===== src/rtl/module_controlador_memoria.sv =====
// Sequencing master for a 64x32 data memory: single reads/writes, one-cycle done pulse.
// Define CTRL_MEM_RMW_EN to perform byte-masked stores as read-modify-write.
module module_controlador_memoria #(
  parameter int WORDS = 64
) (
  input  logic        clk_i,
  input  logic        rst_i,
  input  logic        req_i,
  input  logic        we_req_i,
  input  logic [7:0]  addr_i,
  input  logic [31:0] wdata_i,
  input  logic [3:0]  be_i,
  output logic [31:0] rdata_o,
  output logic        done_o,
  output logic        busy_o,
  output logic        mem_we_o,
  output logic [7:0]  mem_addr_o,
  output logic [31:0] mem_wdata_o,
  input  logic [31:0] mem_rdata_i
);
  localparam int IW = $clog2(WORDS);

  typedef enum logic [2:0] {
    S_IDLE, S_READ, S_WRITE, S_DONE
`ifdef CTRL_MEM_RMW_EN
    , S_RMW_RD, S_RMW_WR
`endif
  } state_t;

  state_t          r_state, w_next;
  logic [IW-1:0]   r_addr;
  logic [31:0]     r_wdata;
  logic [31:0]     r_rdata;
`ifdef CTRL_MEM_RMW_EN
  logic [3:0]      r_be;
  logic [31:0]     r_merge;
  logic [31:0]     w_merged;
`else
  logic            w_unused_be;
  assign w_unused_be = ^be_i;
`endif
  // Byte offset never selects a word.
  logic            w_unused_addr;
  assign w_unused_addr = ^addr_i[1:0];

  always_ff @(posedge clk_i) begin
    if (rst_i) begin
      r_state <= S_IDLE;
      r_addr  <= '0;
      r_wdata <= '0;
      r_rdata <= '0;
`ifdef CTRL_MEM_RMW_EN
      r_be    <= '0;
      r_merge <= '0;
`endif
    end else begin
      r_state <= w_next;
      if (r_state == S_IDLE && req_i) begin
        r_addr  <= addr_i[IW+1:2];
        r_wdata <= wdata_i;
`ifdef CTRL_MEM_RMW_EN
        r_be    <= be_i;
`endif
      end
      if (r_state == S_READ) r_rdata <= mem_rdata_i;
`ifdef CTRL_MEM_RMW_EN
      if (r_state == S_RMW_RD) r_merge <= mem_rdata_i;
`endif
    end
  end

`ifdef CTRL_MEM_RMW_EN
  always_comb begin
    w_merged = r_merge;
    for (int k = 0; k < 4; k++)
      if (r_be[k]) w_merged[8*k +: 8] = r_wdata[8*k +: 8];
  end
`endif

  always_comb begin
    w_next      = r_state;
    mem_we_o    = 1'b0;
    mem_wdata_o = '0;
    unique case (r_state)
      S_IDLE: begin
        if (req_i) begin
          if (!we_req_i) w_next = S_READ;
`ifdef CTRL_MEM_RMW_EN
          else if (be_i == 4'hF || be_i == 4'h0) w_next = S_WRITE;
          else w_next = S_RMW_RD;
`else
          else w_next = S_WRITE;
`endif
        end
      end
      S_READ: w_next = S_DONE;
      S_WRITE: begin
`ifdef CTRL_MEM_RMW_EN
        mem_we_o = (r_be != 4'h0);
`else
        mem_we_o = 1'b1;
`endif
        mem_wdata_o = r_wdata;
        w_next      = S_DONE;
      end
`ifdef CTRL_MEM_RMW_EN
      S_RMW_RD: w_next = S_RMW_WR;
      S_RMW_WR: begin
        mem_we_o    = 1'b1;
        mem_wdata_o = w_merged;
        w_next      = S_DONE;
      end
`endif
      S_DONE:  w_next = S_IDLE;
      default: w_next = S_IDLE;
    endcase
  end

  assign rdata_o    = r_rdata;
  assign done_o     = (r_state == S_DONE);
  assign busy_o     = (r_state != S_IDLE);
  assign mem_addr_o = 8'(r_addr);

endmodule

===== config.mk =====
export PLATFORM = ihp-sg13g2
export DESIGN_NAME = module_controlador_memoria
export DESIGN_NICKNAME = d
export VERILOG_FILES = /design/src/rtl/module_controlador_memoria.sv
export SDC_FILE = /design/constraint.sdc
export NUM_CORES = 1
export LEC_CHECK = 0
export BUFFER_PORTS_ARGS = -buffer_cell sg13g2_buf_2
export CORE_ASPECT_RATIO = 1.1
export CORE_MARGIN = 20
export CORE_UTILIZATION = 54
export CTS_CLUSTER_DIAMETER = 150
export DETAILED_ROUTE_END_ITERATION = 12
export PLACE_DENSITY = 0.84
export SLEW_MARGIN = 10
export SYNTH_ARGS = -nofsm -noshare
export SYNTH_HDL_FRONTEND = slang
export SYNTH_SLANG_ARGS = --single-unit
export TNS_END_PERCENT = 10

===== constraint.sdc =====
create_clock -name clk_i -period 2.6 [get_ports clk_i]
set_clock_uncertainty 0.15 [all_clocks]
set_input_delay 0.13 -clock clk_i [delete_from_list [all_inputs] [get_ports clk_i]]
set_output_delay 0.13 -clock clk_i [all_outputs]
set_load 0.05 [all_outputs]

===== ihp-sg13g2_excerpts/config.mk =====
# Excerpt of ihp-sg13g2/config.mk
# The design's config.mk overrides what is set with ?=.
export DONT_USE_CELLS += \
sg13g2_lgcp_1 \
sg13g2_sighold \
sg13g2_slgcp_1 \
sg13g2_dfrbp_2
export CORE_MARGIN ?= 17.5
export PLACE_DENSITY ?= 0.65
export MIN_ROUTING_LAYER    ?= Metal2
export MAX_ROUTING_LAYER    ?= Metal5

===== ihp-sg13g2_excerpts/tech.lef =====
# Excerpt of ihp-sg13g2/lef/sg13g2_tech.lef
LAYER Metal2
  TYPE ROUTING ;
  DIRECTION VERTICAL ;
  PITCH 0.48 ;
  WIDTH 0.20 ;
END Metal2
LAYER Metal3
  TYPE ROUTING ;
  DIRECTION HORIZONTAL ;
  PITCH 0.42 ;
  WIDTH 0.20 ;
END Metal3
LAYER Metal4
  TYPE ROUTING ;
  DIRECTION VERTICAL ;
  PITCH 0.48 ;
  WIDTH 0.20 ;
END Metal4
LAYER Metal5
  TYPE ROUTING ;
  DIRECTION HORIZONTAL ;
  PITCH 0.42 ;
  WIDTH 0.20 ;
END Metal5
# Excerpt of ihp-sg13g2/lef/sg13g2_stdcell.lef
SITE CoreSite
  CLASS CORE ;
  SIZE 0.48 BY 3.78 ;
END CoreSite

===== ihp-sg13g2_excerpts/setRC.tcl =====
# Excerpt of ihp-sg13g2/setRC.tcl
# Resistance in kohm and capacitance in pF, per um of wire. Final timing uses extracted values instead.
set_layer_rc -layer Metal2 -resistance 2.53519E-03 -capacitance 1.69121E-04
set_layer_rc -layer Metal3 -resistance 1.54329E-03 -capacitance 1.82832E-04
set_layer_rc -layer Metal4 -resistance 6.31424E-04 -capacitance 1.66454E-04
set_layer_rc -layer Metal5 -resistance 6.84051E-04 -capacitance 8.57431E-05
set_wire_rc -signal -resistance 2.07259E-03 -capacitance 1.73072E-04
set_wire_rc -clock -resistance 2.48603E-03 -capacitance 1.44812E-04

===== ihp-sg13g2_excerpts/cells.lib =====
/* Parts of the Liberty data used for synthesis and timing (excerpt, values as in the source).
   Cells: for some kinds of gate, the type with the most total area after synthesis of the first
   run. Some cells of the worst setup path after layout of the first run are included. Delay tables
   are given for some arcs of that path, cut to the rows and columns near its slews and loads. Other
   cells, attributes and tables are omitted. */
/* ihp-sg13g2/lib/sg13g2_stdcell_typ_1p20V_25C.lib */
library (sg13g2_stdcell_typ_1p20V_25C) {
  delay_model : table_lookup;
  capacitive_load_unit (1,pf);
  leakage_power_unit : "1pW";
  time_unit : "1ns";
  voltage_unit : "1V";
  nom_temperature : 25;
  nom_voltage : 1.2;
  operating_conditions (sg13g2_stdcell_typ_1p20V_25C) {
    process : 1;
    temperature : 25;
    voltage : 1.2;
  }
  lu_table_template (TIMING_DELAY_7x7ds1) {
    variable_1 : input_net_transition;
    variable_2 : total_output_net_capacitance;
  }
  cell (sg13g2_and2_1) {
    area : 9.072;
    pin (X) {
      direction : "output";
      function : "(A*B)";
      timing () {
        related_pin : "B";
        timing_sense : positive_unate;
        timing_type : combinational;
        cell_rise (TIMING_DELAY_7x7ds1) {
          index_1 ("0.0966, 0.174");
          index_2 ("0.001, 0.0234");
          values ( \
            "0.101782, 0.171414", \
            "0.12286, 0.19369" \
          );
        }
      }
    }
    pin (A) {
      direction : "input";
      capacitance : 0.00254256;
      rise_capacitance : 0.00254437;
      fall_capacitance : 0.00254074;
    }
    pin (B) {
      direction : "input";
      capacitance : 0.00253612;
      rise_capacitance : 0.0025895;
      fall_capacitance : 0.00248274;
    }
  }
  cell (sg13g2_buf_1) {
    area : 7.2576;
    pin (X) {
      direction : "output";
      function : "A";
      timing () {
        related_pin : "A";
        timing_sense : positive_unate;
        timing_type : combinational;
        cell_rise (TIMING_DELAY_7x7ds1) {
          index_1 ("0.0966, 0.174, 0.3294, 0.6408, 1.263");
          index_2 ("0.0234, 0.039");
          values ( \
            "0.149228, 0.192875", \
            "0.170779, 0.214343", \
            "0.202704, 0.246186", \
            "0.249008, 0.292117", \
            "0.315172, 0.358203" \
          );
        }
      }
    }
    pin (A) {
      direction : "input";
      capacitance : 0.00226339;
      rise_capacitance : 0.00229273;
      fall_capacitance : 0.00223405;
    }
  }
  cell (sg13g2_buf_2) {
    area : 9.072;
    pin (X) {
      direction : "output";
      function : "A";
      timing () {
        related_pin : "A";
        timing_sense : positive_unate;
        timing_type : combinational;
        cell_rise (TIMING_DELAY_7x7ds1) {
          index_1 ("0.0186, 0.0966");
          index_2 ("0.0468, 0.078, 0.1296");
          values ( \
            "0.126202, 0.169967, 0.241918", \
            "0.164723, 0.20844, 0.280341" \
          );
        }
      }
    }
    pin (A) {
      direction : "input";
      capacitance : 0.00261926;
      rise_capacitance : 0.002663;
      fall_capacitance : 0.00257552;
    }
  }
  cell (sg13g2_dfrbpq_1) {
    area : 48.9888;
    cell_leakage_power : 510.516;
    pin (Q) {
      direction : "output";
      function : "IQ";
      timing () {
        related_pin : "CLK";
        timing_sense : non_unate;
        timing_type : rising_edge;
        cell_rise (TIMING_DELAY_7x7ds1) {
          index_1 ("0.0186, 0.0966");
          index_2 ("0.001, 0.0234");
          values ( \
            "0.156312, 0.221556", \
            "0.193883, 0.259702" \
          );
        }
      }
    }
    pin (CLK) {
      direction : "input";
      capacitance : 0.00276968;
      rise_capacitance : 0.00296935;
      fall_capacitance : 0.00253673;
    }
    pin (D) {
      direction : "input";
      capacitance : 0.00141962;
      rise_capacitance : 0.00140953;
      fall_capacitance : 0.00142972;
    }
    pin (RESET_B) {
      direction : "input";
      capacitance : 0.00508666;
      rise_capacitance : 0.00509659;
      fall_capacitance : 0.00507838;
    }
    ff (IQ,IQN) {
      clear : "RESET_B'";
      clocked_on : "CLK";
      next_state : "D";
    }
  }
  cell (sg13g2_mux2_1) {
    area : 18.144;
    cell_leakage_power : 246.339;
    pin (X) {
      direction : "output";
      function : "(!S*A0)+(S*A1)";
    }
    pin (A0) {
      direction : "input";
      capacitance : 0.00278055;
      rise_capacitance : 0.00282301;
      fall_capacitance : 0.00273808;
    }
    pin (A1) {
      direction : "input";
      capacitance : 0.00288461;
      rise_capacitance : 0.0029269;
      fall_capacitance : 0.00284232;
    }
    pin (S) {
      direction : "input";
      capacitance : 0.00505031;
      rise_capacitance : 0.00509659;
      fall_capacitance : 0.00500403;
    }
  }
  cell (sg13g2_nor2b_1) {
    area : 9.072;
    cell_leakage_power : 130.258;
    pin (Y) {
      direction : "output";
      function : "!(A+!B_N)";
      timing () {
        related_pin : "B_N";
        timing_sense : positive_unate;
        timing_type : combinational;
        cell_rise (TIMING_DELAY_7x7ds1) {
          index_1 ("0.0186, 0.0966, 0.174, 0.3294");
          index_2 ("0.039, 0.0648");
          values ( \
            "0.292994, 0.441362", \
            "0.327056, 0.475574", \
            "0.348764, 0.49739", \
            "0.380441, 0.529099" \
          );
        }
      }
    }
    pin (A) {
      direction : "input";
      capacitance : 0.00292348;
      rise_capacitance : 0.00299738;
      fall_capacitance : 0.00284958;
    }
    pin (B_N) {
      direction : "input";
      capacitance : 0.00226593;
      rise_capacitance : 0.00229613;
      fall_capacitance : 0.00223574;
    }
  }
}

; Use of the excerpt's cells after synthesis of the first run
[synth_cell_usage]
columns = cell, count, total_area_um2
row1 = dfrbpq_1, 72, 3527.2
row2 = nor2b_1, 77, 698.5
row3 = mux2_1, 30, 544.3
row4 = and2_1, 33, 299.4
row5 = buf_1, 17, 123.4
row6 = buf_2, 8, 72.6
row7 = types not in the excerpt (13), 120, 1181.2
row8 = total, 357, 6446.6

; Cell delays on the worst setup path of the routed design of the first run
; With extracted wires. A load is pins plus wire; the timer also models wire resistance, so a delay can differ from the table's value at that load.
[layout_launch]
path_kind = flip-flop to output port
launch_clock_arrival_ns = 0.3259
[layout_arcs]
columns = cell, pins, edge_in_out, input_wire_delay_ns, input_transition_ns, fanout, load_cap_pF, arc_delay_ns, t_out_ns
row1 = dfrbpq_1, CLK->Q, rise->rise, 0.0000, 0.0321, 5, 0.0222, 0.2245, 0.5504
row2 = nor2b_1, B_N->Y, rise->rise, 0.0001, 0.0970, 8, 0.0391, 0.3273, 0.8778
row3 = buf_1, A->X, rise->rise, 0.0003, 0.3305, 8, 0.0383, 0.2440, 1.1222
row4 = buf_1, A->X, rise->rise, 0.0006, 0.1624, 8, 0.0302, 0.1865, 1.3093
row5 = and2_1, B->X, rise->rise, 0.0001, 0.1294, 1, 0.0071, 0.1297, 1.4390
row6 = buf_2, A->X, rise->rise, 0.0001, 0.0428, 1, 0.0550, 0.1490, 1.5882
[layout_capture]
arrival_ns = 1.5892
required_time_ns = 2.3200
setup_slack_ns = 0.7308

==> impl_metrics.toml, run 1 <==
[critical_path]
reg2reg_to = "r_wdata[5]$_SDFFE_PP0P_"
r2r.worst_path.cells = 5
startpoint_type = "flip-flop"
crit_required_ns = 2.32
reg2reg_from = "r_state[1]$_SDFFE_PP0P_"
crit_type = "flip-flop to output pin"
cp-end-kind = "output pin"
worstPathArrival_ns = 1.59
reg2reg_setup_slack_ns = 0.99
cp_max_fo = 8

[logic_synthesis]
synth_top_area_frac = 0.547
netlist_top_cells_area = "dfrbpq_1 55%, nor2b_1 11%, mux2_1 8.4%"
synth_cells = 357
yosysSeqAreaShare = 0.547
syn_area_per_cell_um2 = 18.1
synth_top_area_cell = "dfrbpq_1"
synth-seq-cells = 72
yosys_warnings = 1
synth_area_mm2 = 0.00645
synth_cell_type_count = 19

[timing]
relSlewSlack = 0.868
worst_slew_pin_slew_ns = 0.331
tns_ns = 0
max_freq_ghz = 0.535
drv_slew = 0
drv_fanout = 1
rsz0062_at_grt = "no"
hold_viol_final = 0
setup_ws_ns = 0.731
period_needed_ns = 1.87
layout_worst_path_cycle_share = 0.719
setup_viol = 0

[worst_hold_path]
min_path_cells = 4
min_to = "r_state[0]$_SDFFE_PP0P_"
hp-start = "rst_i"
hp-class = "primary input to flip-flop"

[placed_design]
place_area_mm2 = 0.00819
gp_congestion = 0.593
pre_cts_ws_ns = 1.11
numPortBuffers = 146
hpwl_um = 11600

[route]
metal2_length_um = 10600
routedWlPerCell_um = 25.7
wl_um = 17500
drc = 0
wl_metal4_um = 633
drt_iter0_drc = 273
final_antenna_net_count = 0
viasPerCell = 5.11
first_pass_iters = 4
num_vias = 3494
metal3_length_um = 6350

[pwr]
internal_power_mw = 2.31
p_seq_frac = 0.563
swShare = 0.205
power_frac_clock = 0.269
power-per-cell-area_mw_per_mm2 = 293
power.static_leakage_nw = 188
switching_power_mw = 0.595
combPwrFrac = 0.168
vdd_drop_max_v = 0.00302

[cts]
cts_resized = 0
cts.clk_slew.worst_paths_ns = 0.03
cts_max_level = 4
cts-root-buf = "buf_4"
clock_path_buffers = 2
numCtsBuffers = 17
clkSinkCount = 72
clk_latency_ns = 0.33
cts_tree = "built"

[floorplanning]
die-area_mm2 = 0.0223
dieHeight_um = 155
ios = 155
core_mm2 = 0.0114
tap-cell-count = 0
die_w_um = 144
num_rows = 29
start_util = 0.567

[grt]
grt_overflow = 0
antenna_found_initial = 0
grt_pass1_vias = 3577
grt_usage = 0.110
grt_max_degree = 17
grt_pass1_wl_um = 27000

[flow_run]
cap_violations = 0

[run_status]
outcome = "finished, violations left"
violations = "fanout limit"

[cells_and_area]
layout_commonest_cell = "buf_2"
nets = 758
area_delta_synth_final_pct = 53.6
drive_gt1_frac = 0.254
antenna_cells = 0
fin_area_mm2 = 0.00990
final_cell_mix = "146 x buf_2, 78 x dlygate4sd3_1, 77 x nor2b_1"
fillers = 356
==> layer usage <==
metal,up-vias,global-route usage,part of all wire
Metal1,1764,-,-
Metal2,1625,0.327,0.60
Metal3,103,0.136,0.36
Metal4,2,0.00567,0.036
Metal5,-,0,0.00017
==> layout make-up <==
type | count | area (um2) | area share
repair buffers | 259 | 2850 | 0.288
flip-flops and latches | 72 | 3530 | 0.356
inverters | 1 | 5.44 | 0.000550
clock inverters | 8 | 43.5 | 0.00440
clock buffers | 17 | 392 | 0.0396
multi-input cells | 253 | 2540 | 0.257
tie cells | 74 | 537 | 0.0542
==> power groups by stage <==
stage	Combinational [mW]	Clock, mW	Sequential [mW]
after floorplan	0.239	0	1.71
final	0.488	0.780	1.63
after global placement	0.391	0	1.64
after detailed placement	0.401	0	1.65
after global routing	0.522	0.833	1.64
after CTS	0.475	0.782	1.63
==> kinds of logic (layout without fill, tap and decap cells) <==
kind of cell | count (synthesis) | after routing | synth area share
compound gates | 34 | 34 | 0.0478
buf+inv | 30 | 285 | 0.0560
flops | 72 | 72 | 0.547
mux | 38 | 38 | 0.109
other cells | 2 | 74 | 0.00225
simple gates | 181 | 181 | 0.238
==> sequential cells by signal, summed over array words and instances (netlist names) <==
| name | flops |
|---|---|
| r_addr | 6 |
| rdata_o | 32 |
| r_wdata | 32 |
| r_state | 2 |
==> critical path, cell delays in order, from the launching register on <==
cell,delay [ns]
dfrbpq_1,0.22
nor2b_1,0.33
buf_1,0.24
buf_1,0.19
and2_1,0.13
buf_2,0.15
==> stage by stage <==
stage                     std cells  hold slack, ns  power [mW]   util
after floorplan                 429          0.0834        1.95      -
after global placement          581           0.136        2.03  0.721
after detailed placement        581           0.141        2.05  0.721
after CTS                       684          0.0625        2.89  0.871
after global routing            684           0.100        2.99  0.871
final                           684          0.0962        2.90  0.871
==> synthesized netlist by cell type <==
library cell  number
and2_1            33
buf_8              1
mux2_2             8
and2_2             1
tielo              1
nand2_1           65
mux2_1            30
buf_2              8
nor2_2             1
nor2b_1           77
nand2b_1           2
a21oi_1           34
buf_16             3
nor2b_2            1
dfrbpq_1          72
tiehi              1
inv_1              1
or2_1              1
buf_1             17
==> worst max path at each step <==
| stage | from | end | slack (ns) | cells past startpoint |
|---|---|---|---|---|
| global placement | r_state[1]$_SDFFE_PP0P_ | mem_wdata_o[4] | 1.14 | 5 |
| detailed placement | r_state[1]$_SDFFE_PP0P_ | mem_wdata_o[5] | 1.11 | 5 |
| CTS | r_state[1]$_SDFFE_PP0P_ | mem_wdata_o[5] | 0.75 | 5 |
| global route | r_state[1]$_SDFFE_PP0P_ | mem_wdata_o[5] | 0.59 | 5 |
| finish | r_state[1]$_SDFFE_PP0P_ | mem_wdata_o[5] | 0.73 | 5 |
| floorplan | r_state[1]$_SDFFE_PP0P_ | mem_wdata_o[15] | 1.45 | 4 |
==> timing repair <==
item                                   CTS  global route
hold buffers                            78             0
endpoints found under the hold margin   72             0
setup endpoints to repair                0             0
setup buffers                            0             0
Power figures use the tool's default switching activity.
==> run 2: changes to the inputs <==
--- a/config.mk
+++ b/config.mk
@@ -5,13 +5,14 @@
 export SDC_FILE = /design/constraint.sdc
 export NUM_CORES = 1
 export LEC_CHECK = 0
+export ABC_AREA = 1
 export BUFFER_PORTS_ARGS = -buffer_cell sg13g2_buf_2
 export CORE_ASPECT_RATIO = 1.1
 export CORE_MARGIN = 20
-export CORE_UTILIZATION = 54
+export CORE_UTILIZATION = 45
 export CTS_CLUSTER_DIAMETER = 150
 export DETAILED_ROUTE_END_ITERATION = 12
-export PLACE_DENSITY = 0.84
+export PLACE_DENSITY = 0.74
 export SLEW_MARGIN = 10
 export SYNTH_ARGS = -nofsm -noshare
 export SYNTH_HDL_FRONTEND = slang
==> constraint.sdc (replaced) <==
create_clock -name clk_i -period 1.5 [get_ports clk_i]
set_clock_uncertainty 0.15 [all_clocks]
set_input_delay 0.075 -clock clk_i [delete_from_list [all_inputs] [get_ports clk_i]]
set_output_delay 0.075 -clock clk_i [all_outputs]
set_load 0.05 [all_outputs]
==> run 2 against run 1 <==
The run still ends with fanout limit unresolved. Non-clock buffer count rose by 22. Flip-flop and latch count did not move. Count of clock-buffer cells in the layout did not move. Final area rose by 6.4%. Clock power rose by 77%. Routed wire length rose by 4.7%. Critical path depth rose by 1. First-iteration DRC count fell by 12%. Total power rose by 84%. Setup slack got worse by 0.67 ns. Area after synthesis rose by 1.6%. Largest cell class unchanged.
==> impl_metrics.toml, run 2 <==
[timing]
period_needed_ns = 1.44
worst_slew_pin_slew_ns = 0.198
hold_viol_final = 0
tns_ns = 0
relSlewSlack = 0.921
setup_ws_ns = 0.0609
layout_worst_path_cycle_share = 0.959
drv_slew = 0
rsz0062_at_grt = "yes"
max_freq_ghz = 0.695
setup_viol = 0
drv_fanout = 1

[critical_path]
cp_max_fo = 7
crit_required_ns = 1.27
r2r.worst_path.cells = 6
crit_type = "flip-flop to output pin"
reg2reg_to = "rdata_o[9]$_SDFFE_PP0P_"
worstPathArrival_ns = 1.21
cp-end-kind = "output pin"
startpoint_type = "flip-flop"
reg2reg_setup_slack_ns = 0.07
reg2reg_from = "r_state[0]$_SDFFE_PP0P_"

[floorplanning]
die_w_um = 155
start_util = 0.472
ios = 155
dieHeight_um = 167
core_mm2 = 0.0139
num_rows = 32
die-area_mm2 = 0.0258
tap-cell-count = 0

[logic_synthesis]
synth-seq-cells = 72
synth_cells = 474
yosys_warnings = 1
synth_area_mm2 = 0.00655
syn_area_per_cell_um2 = 13.8
netlist_top_cells_area = "dfrbpq_1 54%, nand2_1 15%, inv_1 6.3%"
synth.most_common_cell = "nand2_1"
synth_top_area_cell = "dfrbpq_1"
yosysSeqAreaShare = 0.539
synthFlopType = "dfrbpq_1"
yosys-top-cells-count = "138 x nand2_1, 76 x inv_1, 72 x dfrbpq_1"
synth_top_area_frac = 0.539
synth_cell_type_count = 14

[grt]
antenna_found_initial = 0
grt_pass1_vias = 3940
grt_max_degree = 17
grt_overflow = 0
grt_usage = 0.0957
grt_pass1_wl_um = 27400

[cells_and_area]
area_delta_synth_final_pct = 60.8
drive_gt1_frac = 0.220
final_cell_mix = "146 x buf_2, 137 x nand2_1, 92 x dlygate4sd3_1"
fin_util = 0.759
nets = 895
antenna_cells = 0
fin_area_mm2 = 0.0105
finalNonFillerCells = 821
layout_commonest_cell = "buf_2"

[route]
viasPerCell = 4.85
routedWlPerCell_um = 22.4
first_pass_iters = 4
drc = 0
drt_iter0_drc = 240
num_vias = 3985
wl_um = 18400
final_antenna_net_count = 0

[worst_hold_path]
hp-start = "rst_i"
min_to = "rdata_o[12]$_SDFFE_PP0P_"
min_path_cells = 3
hp-class = "primary input to flip-flop"

[pwr]
power.static_leakage_nw = 297
power_frac_clock = 0.258
switching_power_mw = 1.21
power-per-cell-area_mw_per_mm2 = 506
combPwrFrac = 0.203
internal_power_mw = 4.12
p_seq_frac = 0.539
vdd_drop_max_v = 0.00796
swShare = 0.227

[run_status]
outcome = "finished, violations left"
violations = "fanout limit"

[cts]
clkSinkCount = 72
numCtsBuffers = 17
cts_tree = "built"
clk_latency_ns = 0.34
cts-root-buf = "buf_4"
cts_max_level = 4
clock_path_buffers = 2
cts.clk_slew.worst_paths_ns = 0.03

[placed_design]
place_area_mm2 = 0.00848
numPortBuffers = 146
hpwl_um = 12000
gp_congestion = 0.588
placed_cells = 703
pre_cts_ws_ns = 0.269

[flow_run]
cap_violations = 0
[run 2: cell types whose count changed after synthesis, moves of 30 or more]
cell and change:
nor2_1 +34, and2_1 -33, nand2_1 +73, nor2b_1 -39, mux2_1 -30, inv_1 +75, nand3_1 +38
[run 2: final cells by class]
cell class,instances,area (um2)
Tie cell,74,537
Clock inverter,8,43.5
Inverter,76,419
Sequential cell,72,3530
Timing Repair Buffer,281,3250
Clock buffer,17,392
Fill cell,606,3350
Multi-Input combinational cell,293,2360
[run 2: logic make-up (layout without fill, tap and decap cells)]
group | count (synthesis) | in the layout | share of synthesized area
AND/OR/NAND/NOR | 259 | 259 | 0.312
buffers and inverters | 107 | 382 | 0.100
flip-flops | 72 | 72 | 0.539
AO/OA/AOI/OAI | 34 | 34 | 0.0471
other | 2 | 74 | 0.00222
[run 2: worst max-delay path by stage]
stage | endpoint | slack (ns) | from
after detailed placement | mem_wdata_o[19] | 0.27 | r_state[1]$_SDFFE_PP0P_
after global placement | mem_wdata_o[21] | 0.33 | r_state[1]$_SDFFE_PP0P_
after CTS | mem_wdata_o[19] | 0.007 | r_state[1]$_SDFFE_PP0P_
after global routing | mem_wdata_o[19] | -0.03 | r_state[1]$_SDFFE_PP0P_
final | mem_wdata_o[25] | 0.06 | r_state[1]$_SDFFE_PP0P_
after floorplan | mem_wdata_o[0] | 0.17 | r_state[1]$_SDFFE_PP0P_
[run 2: metal layers]
metal	vias up	track usage	wire (um)
Metal1	2086	-	-
Metal2	1769	0.259	10100
Metal3	130	0.136	7580
Metal4	0	0.00263	691
Metal5	-	0	0
[run 2: power by group through the flow]
stage	combinational [mW]	sequential, mW	clock (mW)
after floorplan	0.475	3.01	0
after global placement	0.854	2.89	0
after detailed placement	0.868	2.90	0
after CTS	1.03	2.87	1.39
after global routing	1.16	2.88	1.48
final	1.08	2.87	1.38
[run 2: what timing repair did]
| action | in CTS | in global routing |
|---|---|---|
| setup endpoints to repair | 27 | 45 |
| endpoints found under the hold margin | 72 | 0 |
| setup buffers | 0 | 1 |
| hold buffers | 92 | 0 |
| resized for setup | 2 | 24 |
| gates cloned | 0 | 0 |
[run 2: metrics by stage]
step,total power [mW],hold WS [ns]
after floorplan,3.49,0.0327
after global placement,3.75,0.0999
after detailed placement,3.76,0.105
after CTS,5.29,0.127
after global routing,5.53,0.122
final,5.33,0.146
[run 2: worst max-delay path: stages (launching register included)]
cell	delay, ns
dfrbpq_1	0.22
inv_1	0.09
nor2_2	0.12
inv_4	0.08
buf_1	0.12
nor2_1	0.08
buf_2	0.16
==> run 3: changes to the inputs <==
==> constraint.sdc (replaced) <==
create_clock -name clk_i -period 1.5 [get_ports clk_i]
set_clock_uncertainty 0.15 [all_clocks]
set_input_delay 0.15 -clock clk_i [delete_from_list [all_inputs] [get_ports clk_i]]
set_output_delay 0.15 -clock clk_i [all_outputs]
set_load 0.05 [all_outputs]
==> run 3 against run 2 <==
The flow still finishes with violations (fanout limit). Global-route usage shrank 0.62 points. Register-to-register slack better by 0.05 ns. Total power decreased by 1.3%. First-iteration DRC count fell by 38%. Flip-flop and latch count is the same. Setup slack better by 0.011 ns. Clock power hardly changed. Hold slack got worse by 0.054 ns. Maximum frequency grew 0.77%. Final cell count shrank 1.5%.
==> impl_metrics.toml, run 3 (synthesis results as in run 2) <==
[run_status]
outcome = "finished, violations left"
violations = "fanout limit"

[route]
wl_um = 17200
viasPerCell = 4.68
wl_metal4_um = 353
drt_iter0_drc = 150
metal2_length_um = 9420
metal3_length_um = 7390
final_antenna_net_count = 0
num_vias = 3786
routedWlPerCell_um = 21.2
drc = 0
first_pass_iters = 4

[placed_design]
hpwl_um = 11800
numPortBuffers = 146
placed_cells = 707
gp_congestion = 0.580

[cells_and_area]
fin_util = 0.743
nets = 883
layout_commonest_cell = "buf_2"
fillers = 625
final_cell_mix = "140 x buf_2, 138 x nand2_1, 83 x inv_1"
finalNonFillerCells = 809
drive_gt1_frac = 0.221
antenna_cells = 0
area_delta_synth_final_pct = 57.4

[critical_path]
reg2reg_setup_slack_ns = 0.12
crit_required_ns = 1.20
reg2reg_from = "r_state[0]$_SDFFE_PP0P_"
worstPathArrival_ns = 1.13
max_stage_delay_ns = 0.20
timing.critical_path.mode_cell = "buf_2"
slowest_stage = "dfrbpq_2"
cp_max_fo = 8
crit_type = "flip-flop to output pin"
reg2reg_to = "r_addr[1]$_SDFFE_PP0P_"
r2r.worst_path.cells = 6
crit_path_cell_trace = "inv_1 > nor2_2 > inv_4 > buf_2 > nor2_1 > buf_2"
worst-path-stages = 6
cp-end-kind = "output pin"
cp_top_family = "buffers and inverters"
endpoint = "mem_wdata_o[24]"
cp_num_buf_inv = 4
startpoint_type = "flip-flop"
cp-startpoint = "r_state[1]$_SDFFE_PP0P_"

[pwr]
power-per-cell-area_mw_per_mm2 = 511
vdd_drop_max_v = 0.0113
power.static_leakage_nw = 307

[floorplanning]
start_util = 0.472
die_w_um = 155
num_rows = 32
ios = 155
dieHeight_um = 167
core_mm2 = 0.0139
die-area_mm2 = 0.0258
tap-cell-count = 0

[timing]
period_needed_ns = 1.43
drv_fanout = 1
max_freq_ghz = 0.700
relSlewSlack = 0.912
layout_worst_path_cycle_share = 0.952
setup_viol = 0
rsz0062_at_grt = "yes"
worst_slew_pin_slew_ns = 0.222
drv_slew = 0
hold_viol_final = 0

[cts]
cts.clk_slew.worst_paths_ns = 0.03
clk_latency_ns = 0.33
cts_tree = "built"
clkSinkCount = 72
clock_path_buffers = 2
cts-root-buf = "buf_4"
cts_max_level = 4
numCtsBuffers = 17

[grt]
grt_use_metal3 = 0.135
grt_usage = 0.0894
antenna_found_initial = 0
grt_busiest_layer = "Metal2"
grt_overflow = 0
grt_use_metal4 = 0.00123
grt_pass1_vias = 3853
grt_max_degree = 17
grt_pass1_wl_um = 25900
use_metal2 = 0.233

[worst_hold_path]
hp-class = "primary input to flip-flop"

[flow_run]
cap_violations = 0
[run 3: cell types whose count changed in the layout (fill, tap and decap cells not counted)]
cell           delta
dlygate4sd3_1    -19
nand2_1           +1
buf_2             -6
buf_1            +14
buf_8             +4
dfrbpq_2          +1
nor2_2            +5
buf_4             -5
nand2_2           -1
nor2_1            -5
dfrbpq_1          -1
[run 3: layout make-up]
class	count	area, um2	area share
repair buffers	269	3010	0.292
tie cells	74	537	0.0521
inverters	76	419	0.0407
clock buffers	17	392	0.0380
flip-flops and latches	72	3530	0.342
clock inverters	8	43.5	0.00423
multi-input cells	293	2370	0.230
[run 3: worst min-delay path by stage]
stage / from / slack [ns] / to / depth (start not counted)
2_1_floorplan: mem_rdata_i[0] / 0.11 / rdata_o[0]$_SDFFE_PP0P_ / 2
3_3_place_gp: rdata_o[0]$_SDFFE_PP0P_ / 0.14 / rdata_o[0]$_SDFFE_PP0P_ / 2
3_5_place_dp: rdata_o[31]$_SDFFE_PP0P_ / 0.14 / rdata_o[31]$_SDFFE_PP0P_ / 2
4_1_cts: req_i / 0.06 / r_addr[2]$_SDFFE_PP0P_ / 5
5_1_grt: req_i / 0.11 / r_wdata[19]$_SDFFE_PP0P_ / 4
6_report: req_i / 0.09 / r_wdata[19]$_SDFFE_PP0P_ / 4
[run 3: routing by layer]
layer,part of all wire,vias up
Metal1,-,2061
Metal2,0.55,1664
Metal3,0.43,61
Metal4,0.021,0
Metal5,0,-
[run 3: stage by stage]
step	power, mW	setup TNS, ns	hold WS (ns)	setup slack [ns]	cell area [um2]
2_1_floorplan	3.49	0	0.108	0.0938	7070
3_3_place_gp	3.75	0	0.140	0.213	8500
3_5_place_dp	3.77	0	0.144	0.143	8500
4_1_cts	5.25	-0.0135	0.0625	-0.0128	10200
5_1_grt	5.46	-0.0474	0.106	-0.0216	10300
6_report	5.26	0	0.0918	0.0719	10300
[run 3: power breakdown]
| group | switching (mW) | internal, mW |
|---|---|---|
| combinational | 0.599 | 0.442 |
| sequential | 0.0434 | 2.83 |
| clock | 0.529 | 0.819 |
[run 3: timing repair]
item | in CTS | in global routing
gates resized for setup | 13 | 15
hold buffers | 73 | 0
setup buffers | 1 | 3
pin swaps | 1 | 1
endpoints found under the hold margin | 72 | 0
setup endpoints to repair | 29 | 21
[run 3: worst min-delay path, stage by stage]
cell and delay, ns:
buf_2 0.09, nand2_1 0.15, nand2_1 0.08, nor2b_1 0.07
